`src/rtl/ex_issue_pkg.sv`:
```
// Shared definitions for the execute-stage issue arbiter.
//   NUM_OC     : number of operand-collector entries
//   CNT_W_DEF  : default width of the optional performance counters
//   mem_state_t: memory-unit occupancy FSM encoding
package ex_issue_pkg;

  localparam int unsigned NUM_OC    = 4;
  localparam int unsigned PTR_W     = 2;
  localparam int unsigned CNT_W_DEF = 16;

  typedef enum logic {
    MEM_IDLE = 1'b0,
    MEM_BUSY = 1'b1
  } mem_state_t;

  // Index of the set bit in a one-hot 4-bit vector (0 when the vector is zero).
  function automatic logic [PTR_W-1:0] onehot_idx(input logic [NUM_OC-1:0] v);
    logic [PTR_W-1:0] idx;
    idx = '0;
    for (int i = 0; i < NUM_OC; i++) begin
      if (v[i]) idx = idx | PTR_W'(i);
    end
    return idx;
  endfunction

endpackage

```
`src/rtl/ex_issue_arbiter_if.sv`:
```
// Issue bus between the operand collector and the execute-stage arbiter.
//   master : operand collector (drives Ready_Ex/IsMem_Ex/ALU_Stall/MEM_Done)
//   slave  : ex_issue_arbiter (drives grants, releases, Mem_Busy, counters)
// Optional macro ISSUE_PERF_CNT_EN adds the performance counter signals.
interface ex_issue_arbiter_if
  import ex_issue_pkg::*;
#(
  parameter int unsigned CNT_W = CNT_W_DEF
);
  logic [NUM_OC-1:0] Ready_Ex;
  logic [NUM_OC-1:0] IsMem_Ex;
  logic              ALU_Stall;
  logic              MEM_Done;
  logic [NUM_OC-1:0] ALU_Grt;
  logic [NUM_OC-1:0] MEM_Grt;
  logic [NUM_OC-1:0] Release_Ex;
  logic              Mem_Busy;
`ifdef ISSUE_PERF_CNT_EN
  logic [CNT_W-1:0]  Alu_Issue_Cnt;
  logic [CNT_W-1:0]  Mem_Issue_Cnt;
  logic [CNT_W-1:0]  Mem_Stall_Cnt;
`endif

  modport master (
    output Ready_Ex, IsMem_Ex, ALU_Stall, MEM_Done,
`ifdef ISSUE_PERF_CNT_EN
    input  Alu_Issue_Cnt, Mem_Issue_Cnt, Mem_Stall_Cnt,
`endif
    input  ALU_Grt, MEM_Grt, Release_Ex, Mem_Busy
  );

  modport slave (
    input  Ready_Ex, IsMem_Ex, ALU_Stall, MEM_Done,
`ifdef ISSUE_PERF_CNT_EN
    output Alu_Issue_Cnt, Mem_Issue_Cnt, Mem_Stall_Cnt,
`endif
    output ALU_Grt, MEM_Grt, Release_Ex, Mem_Busy
  );

endinterface

```
`src/rtl/ex_issue_arbiter_rr_arb4.sv`:
```
// Combinational 4-way round-robin arbiter.
//   request : requesting entries
//   ptr     : highest-priority entry; search order ptr, ptr+1, ptr+2, ptr+3
//   grant   : one-hot winner, or zero when nothing requests
module rr_arb4
  import ex_issue_pkg::*;
(
  input  logic [NUM_OC-1:0] request,
  input  logic [PTR_W-1:0]  ptr,
  output logic [NUM_OC-1:0] grant
);

  logic [PTR_W-1:0] idx;
  logic             found;

  always_comb begin
    grant = '0;
    found = 1'b0;
    idx   = '0;
    for (int i = 0; i < NUM_OC; i++) begin
      idx = PTR_W'(ptr + PTR_W'(i));
      if (!found && request[idx]) begin
        grant[idx] = 1'b1;
        found      = 1'b1;
      end
    end
  end

endmodule

```
`src/rtl/ex_issue_arbiter.sv`:
```
// Execute-stage issue arbiter: picks one ALU and one MEM instruction per cycle
// from the operand collector with independent round-robin pointers, and tracks
// memory-unit occupancy with a two-state FSM.
//   clk, rst : clock, asynchronous active-high reset
//   bus      : ex_issue_arbiter_if.slave (ready/class/stall/done in; grants,
//              releases, Mem_Busy and optional counters out)
// Optional macro ISSUE_PERF_CNT_EN adds saturating issue/stall counters.
module ex_issue_arbiter
  import ex_issue_pkg::*;
#(
  parameter int unsigned CNT_W = CNT_W_DEF
) (
  input  logic                clk,
  input  logic                rst,
  ex_issue_arbiter_if.slave   bus
);

  mem_state_t        state, state_nxt;
  logic [PTR_W-1:0]  alu_ptr, mem_ptr;
  logic [NUM_OC-1:0] alu_cand_c, mem_cand_c;
  logic [NUM_OC-1:0] alu_req_c, mem_req_c;
  logic [NUM_OC-1:0] alu_gnt_c, mem_gnt_c;
  logic              mem_allow_c;

  // Entries released last cycle are masked so they are never granted twice.
  assign alu_cand_c  = bus.Ready_Ex & ~bus.IsMem_Ex & ~bus.Release_Ex;
  assign mem_cand_c  = bus.Ready_Ex &  bus.IsMem_Ex & ~bus.Release_Ex;
  assign mem_allow_c = (state == MEM_IDLE) || bus.MEM_Done;
  assign alu_req_c   = bus.ALU_Stall ? '0 : alu_cand_c;
  assign mem_req_c   = mem_allow_c ? mem_cand_c : '0;

  rr_arb4 u_alu_arb (.request(alu_req_c), .ptr(alu_ptr), .grant(alu_gnt_c));
  rr_arb4 u_mem_arb (.request(mem_req_c), .ptr(mem_ptr), .grant(mem_gnt_c));

  // Memory FSM state register.
  always_ff @(posedge clk or posedge rst) begin
    if (rst) state <= MEM_IDLE;
    else     state <= state_nxt;
  end

  // Memory FSM next state; a grant in the MEM_Done cycle keeps the unit busy.
  always_comb begin
    state_nxt = state;
    case (state)
      MEM_IDLE: if (|mem_gnt_c) state_nxt = MEM_BUSY;
      MEM_BUSY: if (bus.MEM_Done && !(|mem_gnt_c)) state_nxt = MEM_IDLE;
      default:  state_nxt = MEM_IDLE;
    endcase
  end

  assign bus.Mem_Busy = (state == MEM_BUSY);

  // Registered grants and round-robin pointers.
  always_ff @(posedge clk or posedge rst) begin
    if (rst) begin
      bus.ALU_Grt    <= '0;
      bus.MEM_Grt    <= '0;
      bus.Release_Ex <= '0;
      alu_ptr        <= '0;
      mem_ptr        <= '0;
    end else begin
      bus.ALU_Grt    <= alu_gnt_c;
      bus.MEM_Grt    <= mem_gnt_c;
      bus.Release_Ex <= alu_gnt_c | mem_gnt_c;
      if (|alu_gnt_c) alu_ptr <= PTR_W'(onehot_idx(alu_gnt_c) + PTR_W'(1));
      if (|mem_gnt_c) mem_ptr <= PTR_W'(onehot_idx(mem_gnt_c) + PTR_W'(1));
    end
  end

`ifdef ISSUE_PERF_CNT_EN
  // Saturating performance counters.
  always_ff @(posedge clk or posedge rst) begin
    if (rst) begin
      bus.Alu_Issue_Cnt <= '0;
      bus.Mem_Issue_Cnt <= '0;
      bus.Mem_Stall_Cnt <= '0;
    end else begin
      if ((|alu_gnt_c) && (bus.Alu_Issue_Cnt != '1))
        bus.Alu_Issue_Cnt <= bus.Alu_Issue_Cnt + CNT_W'(1);
      if ((|mem_gnt_c) && (bus.Mem_Issue_Cnt != '1))
        bus.Mem_Issue_Cnt <= bus.Mem_Issue_Cnt + CNT_W'(1);
      if ((|mem_cand_c) && !mem_allow_c && (bus.Mem_Stall_Cnt != '1))
        bus.Mem_Stall_Cnt <= bus.Mem_Stall_Cnt + CNT_W'(1);
    end
  end
`endif

endmodule

```
`src/flat_wrapper.sv`:
```
// flat-port wrapper written by rule: the top's interface ports become plain ports
module ex_issue_arbiter_flat import ex_issue_pkg::*;
#(
  parameter int unsigned CNT_W = CNT_W_DEF
)
  (clk, rst, bus_Ready_Ex, bus_IsMem_Ex, bus_ALU_Stall, bus_MEM_Done, bus_ALU_Grt, bus_MEM_Grt, bus_Release_Ex, bus_Mem_Busy);
  ex_issue_arbiter_if #(.CNT_W(CNT_W)) bus_i ();
  input  logic clk;
  input  logic rst;
  input wire logic [$bits(bus_i.Ready_Ex)-1:0] bus_Ready_Ex;
  input wire logic [$bits(bus_i.IsMem_Ex)-1:0] bus_IsMem_Ex;
  input wire logic [$bits(bus_i.ALU_Stall)-1:0] bus_ALU_Stall;
  input wire logic [$bits(bus_i.MEM_Done)-1:0] bus_MEM_Done;
  output wire logic [$bits(bus_i.ALU_Grt)-1:0] bus_ALU_Grt;
  output wire logic [$bits(bus_i.MEM_Grt)-1:0] bus_MEM_Grt;
  output wire logic [$bits(bus_i.Release_Ex)-1:0] bus_Release_Ex;
  output wire logic [$bits(bus_i.Mem_Busy)-1:0] bus_Mem_Busy;
  assign bus_i.Ready_Ex = bus_Ready_Ex;
  assign bus_i.IsMem_Ex = bus_IsMem_Ex;
  assign bus_i.ALU_Stall = bus_ALU_Stall;
  assign bus_i.MEM_Done = bus_MEM_Done;
  assign bus_ALU_Grt = bus_i.ALU_Grt;
  assign bus_MEM_Grt = bus_i.MEM_Grt;
  assign bus_Release_Ex = bus_i.Release_Ex;
  assign bus_Mem_Busy = bus_i.Mem_Busy;
  ex_issue_arbiter #(.CNT_W(CNT_W)) u_core (.clk(clk), .rst(rst), .bus(bus_i));
endmodule
```
`config.mk`:
```
export PLATFORM = ihp-sg13g2
export DESIGN_NAME = ex_issue_arbiter_flat
export DESIGN_NICKNAME = d
export VERILOG_FILES = /design/src/rtl/ex_issue_pkg.sv /design/src/rtl/ex_issue_arbiter_if.sv /design/src/rtl/ex_issue_arbiter_rr_arb4.sv /design/src/rtl/ex_issue_arbiter.sv /design/src/flat_wrapper.sv
export SDC_FILE = /design/constraint.sdc
export NUM_CORES = 1
export LEC_CHECK = 0
export BUFFER_PORTS_ARGS = -buffer_cell sg13g2_buf_2
export CAP_MARGIN = 20
export CORE_MARGIN = 35
export CORE_UTILIZATION = 40
export DETAILED_ROUTE_END_ITERATION = 10
export SLEW_MARGIN = 30
export SYNTH_ARGS = -nofsm -noshare
export SYNTH_HDL_FRONTEND = slang
export SYNTH_SLANG_ARGS = --single-unit
```
`constraint.sdc`:
```
create_clock -name clk -period 3.2 [get_ports clk]
set_clock_uncertainty 0.15 [all_clocks]
set_input_delay 0.64 -clock clk [delete_from_list [all_inputs] [get_ports clk]]
set_output_delay 0.64 -clock clk [all_outputs]
set_load 0.02 [all_outputs]
```
`ihp-sg13g2_excerpts/config.mk`:
```
# Excerpt of ihp-sg13g2/config.mk
# The design's config.mk overrides what is set with ?=.
export DONT_USE_CELLS += \
sg13g2_lgcp_1 \
sg13g2_sighold \
sg13g2_slgcp_1 \
sg13g2_dfrbp_2
export CORE_MARGIN ?= 17.5
export PLACE_DENSITY ?= 0.65
export MIN_ROUTING_LAYER    ?= Metal2
export MAX_ROUTING_LAYER    ?= Metal5
```
`ihp-sg13g2_excerpts/tech.lef`:
```
# Excerpt of ihp-sg13g2/lef/sg13g2_tech.lef
LAYER Metal2
  TYPE ROUTING ;
  DIRECTION VERTICAL ;
  PITCH 0.48 ;
  WIDTH 0.20 ;
END Metal2
LAYER Metal3
  TYPE ROUTING ;
  DIRECTION HORIZONTAL ;
  PITCH 0.42 ;
  WIDTH 0.20 ;
END Metal3
LAYER Metal4
  TYPE ROUTING ;
  DIRECTION VERTICAL ;
  PITCH 0.48 ;
  WIDTH 0.20 ;
END Metal4
LAYER Metal5
  TYPE ROUTING ;
  DIRECTION HORIZONTAL ;
  PITCH 0.42 ;
  WIDTH 0.20 ;
END Metal5
# Excerpt of ihp-sg13g2/lef/sg13g2_stdcell.lef
SITE CoreSite
  CLASS CORE ;
  SIZE 0.48 BY 3.78 ;
END CoreSite
```
`ihp-sg13g2_excerpts/setRC.tcl`:
```
# Excerpt of ihp-sg13g2/setRC.tcl
# kohm/um and pF/um, for estimates until the routed wires are extracted.
set_layer_rc -layer Metal2 -resistance 2.53519E-03 -capacitance 1.69121E-04
set_layer_rc -layer Metal3 -resistance 1.54329E-03 -capacitance 1.82832E-04
set_layer_rc -layer Metal4 -resistance 6.31424E-04 -capacitance 1.66454E-04
set_layer_rc -layer Metal5 -resistance 6.84051E-04 -capacitance 8.57431E-05
set_wire_rc -signal -resistance 2.07259E-03 -capacitance 1.73072E-04
set_wire_rc -clock -resistance 2.48603E-03 -capacitance 1.44812E-04
```
`ihp-sg13g2_excerpts/cells.lib`:
```
/* Parts of the Liberty data used for synthesis and timing (excerpt, values as in the source).
   Cells: for some kinds of gate, the type with the most total area after synthesis. Some cells of
   the worst setup path after synthesis are included. Delay tables are given for some arcs of that
   path. Further tables are examples, with their first few index points only. Other cells,
   attributes and tables are omitted. */
/* ihp-sg13g2/lib/sg13g2_stdcell_typ_1p20V_25C.lib */
library (sg13g2_stdcell_typ_1p20V_25C) {
  delay_model : table_lookup;
  capacitive_load_unit (1,pf);
  leakage_power_unit : "1pW";
  time_unit : "1ns";
  voltage_unit : "1V";
  nom_temperature : 25;
  nom_voltage : 1.2;
  operating_conditions (sg13g2_stdcell_typ_1p20V_25C) {
    process : 1;
    temperature : 25;
    voltage : 1.2;
  }
  lu_table_template (TIMING_DELAY_7x7ds1) {
    variable_1 : input_net_transition;
    variable_2 : total_output_net_capacitance;
  }
  power_lut_template (passive_POWER_7x1ds1) {
    variable_1 : input_transition_time;
  }
  cell (sg13g2_a221oi_1) {
    area : 14.5152;
    cell_leakage_power : 157.856;
    pin (Y) {
      direction : "output";
      function : "!((A1*A2)+(B1*B2)+C1)";
    }
    pin (A1) {
      direction : "input";
      capacitance : 0.00296655;
    }
    pin (A2) {
      direction : "input";
      capacitance : 0.00300247;
    }
    pin (B1) {
      direction : "input";
      capacitance : 0.00292453;
    }
    pin (B2) {
      direction : "input";
      capacitance : 0.00302059;
    }
    pin (C1) {
      direction : "input";
      capacitance : 0.0028559;
    }
  }
  cell (sg13g2_dfrbpq_1) {
    area : 48.9888;
    cell_leakage_power : 510.516;
    pin (Q) {
      direction : "output";
      function : "IQ";
    }
    pin (CLK) {
      direction : "input";
      capacitance : 0.00276968;
      internal_power () {
        rise_power (passive_POWER_7x1ds1) {
          index_1 ("0.0186, 0.0966, 0.174");
          values ( \
            "0.0110468, 0.0106605, 0.0106869" \
          );
        }
      }
    }
    pin (D) {
      direction : "input";
      capacitance : 0.00141962;
    }
    pin (RESET_B) {
      direction : "input";
      capacitance : 0.00508666;
    }
    ff (IQ,IQN) {
      clear : "RESET_B'";
      clocked_on : "CLK";
      next_state : "D";
    }
  }
  cell (sg13g2_inv_1) {
    area : 5.4432;
    cell_leakage_power : 63.0032;
    pin (Y) {
      direction : "output";
      function : "!(A)";
    }
    pin (A) {
      direction : "input";
      capacitance : 0.00286745;
    }
  }
  cell (sg13g2_nand2b_1) {
    area : 9.072;
    cell_leakage_power : 128.618;
    pin (Y) {
      direction : "output";
      function : "!(!A_N*B)";
      timing () {
        related_pin : "A_N";
        timing_sense : positive_unate;
        timing_type : combinational;
        cell_fall (TIMING_DELAY_7x7ds1) {
          index_1 ("0.0186, 0.0966, 0.174, 0.3294, 0.6408, 1.263, 2.5074");
          index_2 ("0.001, 0.0234, 0.039, 0.0648, 0.108, 0.18, 0.3");
          values ( \
            "0.0626503, 0.158686, 0.222765, 0.32854, 0.505194, 0.799829, 1.29049", \
            "0.0948581, 0.191487, 0.25572, 0.361616, 0.538731, 0.83314, 1.32399", \
            "0.11484, 0.211766, 0.276001, 0.381948, 0.558875, 0.853438, 1.34449", \
            "0.142651, 0.240671, 0.305152, 0.411212, 0.588038, 0.882696, 1.37386", \
            "0.179495, 0.280579, 0.34457, 0.450354, 0.627321, 0.922105, 1.41301", \
            "0.224471, 0.333789, 0.397423, 0.502937, 0.67897, 0.973889, 1.46451", \
            "0.27708, 0.403655, 0.467955, 0.573956, 0.750569, 1.04411, 1.53455" \
          );
        }
      }
    }
    pin (A_N) {
      direction : "input";
      capacitance : 0.00224218;
    }
    pin (B) {
      direction : "input";
      capacitance : 0.00302537;
    }
  }
  cell (sg13g2_o21ai_1) {
    area : 9.072;
    cell_leakage_power : 126.64;
    pin (Y) {
      direction : "output";
      function : "!((A1+A2)*B1)";
    }
    pin (A1) {
      direction : "input";
      capacitance : 0.00337155;
    }
    pin (A2) {
      direction : "input";
      capacitance : 0.0033406;
    }
    pin (B1) {
      direction : "input";
      capacitance : 0.00320963;
    }
  }
  cell (sg13g2_or2_1) {
    area : 9.072;
    pin (X) {
      direction : "output";
      function : "(A+B)";
      timing () {
        related_pin : "A";
        timing_sense : positive_unate;
        timing_type : combinational;
        cell_fall (TIMING_DELAY_7x7ds1) {
          index_1 ("0.0186, 0.0966, 0.174, 0.3294, 0.6408, 1.263, 2.5074");
          index_2 ("0.001, 0.0234, 0.039, 0.0648, 0.108, 0.18, 0.3");
          values ( \
            "0.0927283, 0.157376, 0.193404, 0.251186, 0.347438, 0.507274, 0.773598", \
            "0.122088, 0.187558, 0.223618, 0.281505, 0.377676, 0.537585, 0.803749", \
            "0.142595, 0.209748, 0.246085, 0.304107, 0.400403, 0.56034, 0.826462", \
            "0.172335, 0.242905, 0.279786, 0.338107, 0.434607, 0.594686, 0.861024", \
            "0.213307, 0.291009, 0.328787, 0.387454, 0.484162, 0.64445, 0.910705", \
            "0.26711, 0.357022, 0.396859, 0.456482, 0.553222, 0.713341, 0.979829", \
            "0.336375, 0.446058, 0.490839, 0.553883, 0.653295, 0.813734, 1.08136" \
          );
        }
      }
    }
    pin (A) {
      direction : "input";
      capacitance : 0.00246875;
    }
    pin (B) {
      direction : "input";
      capacitance : 0.00229712;
    }
  }
}
```
# [Use of the excerpt's cells after synthesis]
[synth_cells_by_type] lib_cell="dfrbpq_1" count=17 area_um2=832.8
[synth_cells_by_type] lib_cell="o21ai_1" count=11 area_um2=99.8
[synth_cells_by_type] lib_cell="nand2b_1" count=9 area_um2=81.6
[synth_cells_by_type] lib_cell="a221oi_1" count=4 area_um2=58.1
[synth_cells_by_type] lib_cell="inv_1" count=8 area_um2=43.5
[synth_cells_by_type] lib_cell="or2_1" count=3 area_um2=27.2
[synth_cells_by_type] lib_cell="types not in the excerpt (16)" count=43 area_um2=453.4
[synth_cells_by_type] lib_cell="total" count=95 area_um2=1596.5

# [Worst setup path after synthesis, arc by arc]
# Ideal clock, no wire load.
[synth_launch] path_kind="input port to flip-flop" input_arrival_ns=0.6400
[synth_arcs] lib_cell="nand3b_1" pins="C->Y" edge_in_out="rise->fall" in_slew_ns=0.0000 load_cap_pF=0.0163 arc_delay_ns=0.1465 out_arrival_ns=0.7865
[synth_arcs] lib_cell="nand2b_1" pins="A_N->Y" edge_in_out="fall->fall" in_slew_ns=0.1588 load_cap_pF=0.0063 arc_delay_ns=0.1337 out_arrival_ns=0.9202
[synth_arcs] lib_cell="o21ai_1" pins="A2->Y" edge_in_out="fall->rise" in_slew_ns=0.0556 load_cap_pF=0.0029 arc_delay_ns=0.0862 out_arrival_ns=1.0064
[synth_arcs] lib_cell="a221oi_1" pins="B1->Y" edge_in_out="rise->fall" in_slew_ns=0.0709 load_cap_pF=0.0039 arc_delay_ns=0.0801 out_arrival_ns=1.0865
[synth_arcs] lib_cell="or2_1" pins="A->X" edge_in_out="fall->fall" in_slew_ns=0.0816 load_cap_pF=0.0014 arc_delay_ns=0.1177 out_arrival_ns=1.2042
[synth_capture] arrival_time_ns=1.2042 t_required_ns=2.9306 setup_slack_ns=1.7264

==> flow_summary.ini <==
[logic_synthesis]
syn-cell-area_um2 = 1600
yosysSeqAreaShare_pct = 52.2
ys_warn_count = 1
syn_inst = 95
postSynthAreaPerCell_um2 = 16.8
ys_types = 22
syn-num-nets = 107
ys_ff_latch = 17

[power_and_ir_drop]
p_per_area_nw_per_um2 = 323
ir_worst_vdd_v = 0.00131
p_leak_nw = 113
total_power_mw = 0.611

[detailed_routing]
vias_per_cell = 6.19
wl_mm = 3.69
drc = 0
post_drt_wl_per_cell_um = 28.6
dr.pass1.iters = 4
ant_nets = 0
route.metal3.wl_mm = 1.83
metal4WireLength_um = 70
drtIter0Drc = 59
vias = 799
metal2_length_mm = 1.78

[min_path]
holdPathEnd = u_core.alu_ptr[0]$_DFFE_PP0P_
hp-start = u_core.alu_ptr[0]$_DFFE_PP0P_
min-delay-path-class = reg -> reg
worstHoldPathCells = 2

[sta]
fmax_ghz = 0.696
rsz0062_at_grt = false
setup_viol = 0
holdWs_ns = 0.164
max-slew-margin-rel_pct = 90.6
worst_slew_pin_slew_ns = 0.235
drv_fanout = 0
setup_slack_ns = 1.76
period_minus_slack_ns = 1.44
finalCritPeriodShare_pct = 44.9
hold_violations = 0
slew_violations = 0
tns_ns = 0

[worst_setup_path]
ff2ff_setup_slack_ns = 2.05
crit_path_start_kind = primary input
critPathKind = in -> reg
critPathRequiredTime_ns = 3.13
crit_path_end_kind = flop
ff2ff_path_depth = 5
r2r_start = u_core.bus.Release_Ex[0]$_DFF_PP0_
cp_max_fo = 4
crit_arrival_ns = 1.37
rr_endpoint = u_core.bus.Release_Ex[3]$_DFF_PP0_

[floorplan]
start_util_pct = 44.8
coreArea_um2 = 3570
die_width_um = 133
rows = 15
die_area_um2 = 17700
num_tap_cells = 0
die_h_um = 133
pin_count = 25

[cells_and_area]
post-route-util_pct = 53.0
final_cells = 129
layout_commonest_cell = buf_2
drive_above_1_share_pct = 24.8
nets = 140
final_cell_mix = buf_2, dfrbpq_1, inv_1, o21ai_1, nand2b_1
fin_area_um2 = 1890
areaGrowthSynthToFinish_pct = 18.4
antenna_cells = 0

[global_routing]
grt_usage_pct = 2.85
grt_pass1_vias = 785
grt_pass1_wl_mm = 5.38
grt_max_degree = 9
antenna_found_initial = 0
grt-ovfl-total = 0

[placed_design]
gp_congestion = 0.514
place_area_um2 = 1830
port_buffers = 24
dp.cells = 121
dp_slack_ns = 1.56
post-dp-hpwl_mm = 2.98

[job]
max-cap-violations = 0

[cts]
cts_tree = done
ctsLongestPathBuffers = 2
cts_hold_buf = 0
clk_latency_ns = 0.19
cts_resized = 0
numClockSinks = 17
htreeDepth = 2
path_clk_slew_ns = 0.06
post-cts-setup-buffers = 0
cts-root-buf = buf_2
cts_inserted_buffers = 5

[outcome]
status = complete, no violations
[how the worst max path moves through the flow]
| stage | from | end | slack [ns] | depth (start not counted) |
|---|---|---|---|---|
| 2_1_floorplan | bus_IsMem_Ex[2] | u_core.bus.Release_Ex[1]$_DFF_PP0_ | 1.73 | 5 |
| 3_3_place_gp | bus_ALU_Stall | u_core.bus.Release_Ex[0]$_DFF_PP0_ | 1.55 | 6 |
| 3_5_place_dp | bus_IsMem_Ex[0] | u_core.bus.Release_Ex[3]$_DFF_PP0_ | 1.56 | 6 |
| 4_1_cts | bus_IsMem_Ex[2] | u_core.bus.Release_Ex[1]$_DFF_PP0_ | 1.78 | 6 |
| 5_1_grt | bus_IsMem_Ex[2] | u_core.bus.Release_Ex[1]$_DFF_PP0_ | 1.70 | 6 |
| 6_report | bus_IsMem_Ex[2] | u_core.bus.Release_Ex[1]$_DFF_PP0_ | 1.76 | 6 |
[cell families (layout without fill, tap and decap cells)]
kind of cell / Yosys count / in the layout / synth area share [%]
buf+inv: 8 / 42 / 2.73
flops: 17 / 17 / 52.2
simple gates: 47 / 47 / 29.7
compound gates: 23 / 23 / 15.4
[registers in the layout, indices dropped and copies added (netlist names)]
register,count
u_core.alu_ptr,2
u_core.bus.ALU_Grt,4
u_core.bus.MEM_Grt,4
u_core.bus.Mem_Busy,1
u_core.bus.Release_Ex,4
u_core.mem_ptr,2
[critical path, cell delays in order]
cell	delay (ns)
buf_2	0.06
nand3b_1	0.19
nand2b_1	0.16
o21ai_1	0.10
a221oi_1	0.09
or2_1	0.12
[layer usage]
| layer | up-vias | part of all wire [%] | GRT usage, % |
|---|---|---|---|
| Metal1 | 418 | - | - |
| Metal5 | - | 0 | 0 |
| Metal4 | 0 | 1.9 | 0 |
| Metal2 | 361 | 48 | 6.32 |
| Metal3 | 20 | 50 | 5.18 |
[final cells by class]
class | count | area, µm²
Inverter | 8 | 43.5
Clock inverter | 3 | 16.3
Multi-Input combinational cell | 70 | 720
Sequential cell | 17 | 833
Timing Repair Buffer | 26 | 232
Clock buffer | 5 | 45.4
Fill cell | 210 | 1670
[synth_stat cells (all sizes together)]
cell type | number | share of area (%)
nor2 | 5 | 2.3
nand2b | 9 | 5.1
inv | 8 | 2.7
dfrbpq | 17 | 52
or2 | 3 | 1.7
and2 | 2 | 1.1
or3 | 2 | 1.6
nand2 | 4 | 1.8
a21o | 1 | 0.80
a221oi | 4 | 3.6
o21ai | 11 | 6.3
a21oi | 3 | 2.0
nand3b | 5 | 4.0
a22oi | 4 | 2.7
and3 | 3 | 2.4
nor3 | 3 | 2.2
nor2b | 3 | 1.9
nand3 | 5 | 2.8
or4 | 3 | 2.7
[where the power goes]
part | switching, mW | internal, mW | total [mW]
Combinational | 0.0858 | 0.0590 | 0.145
Sequential | 0.0297 | 0.353 | 0.383
Clock | 0.0491 | 0.0338 | 0.0830
Total | 0.165 | 0.446 | 0.611
No activity file was read; power rests on OpenSTA's default activity.
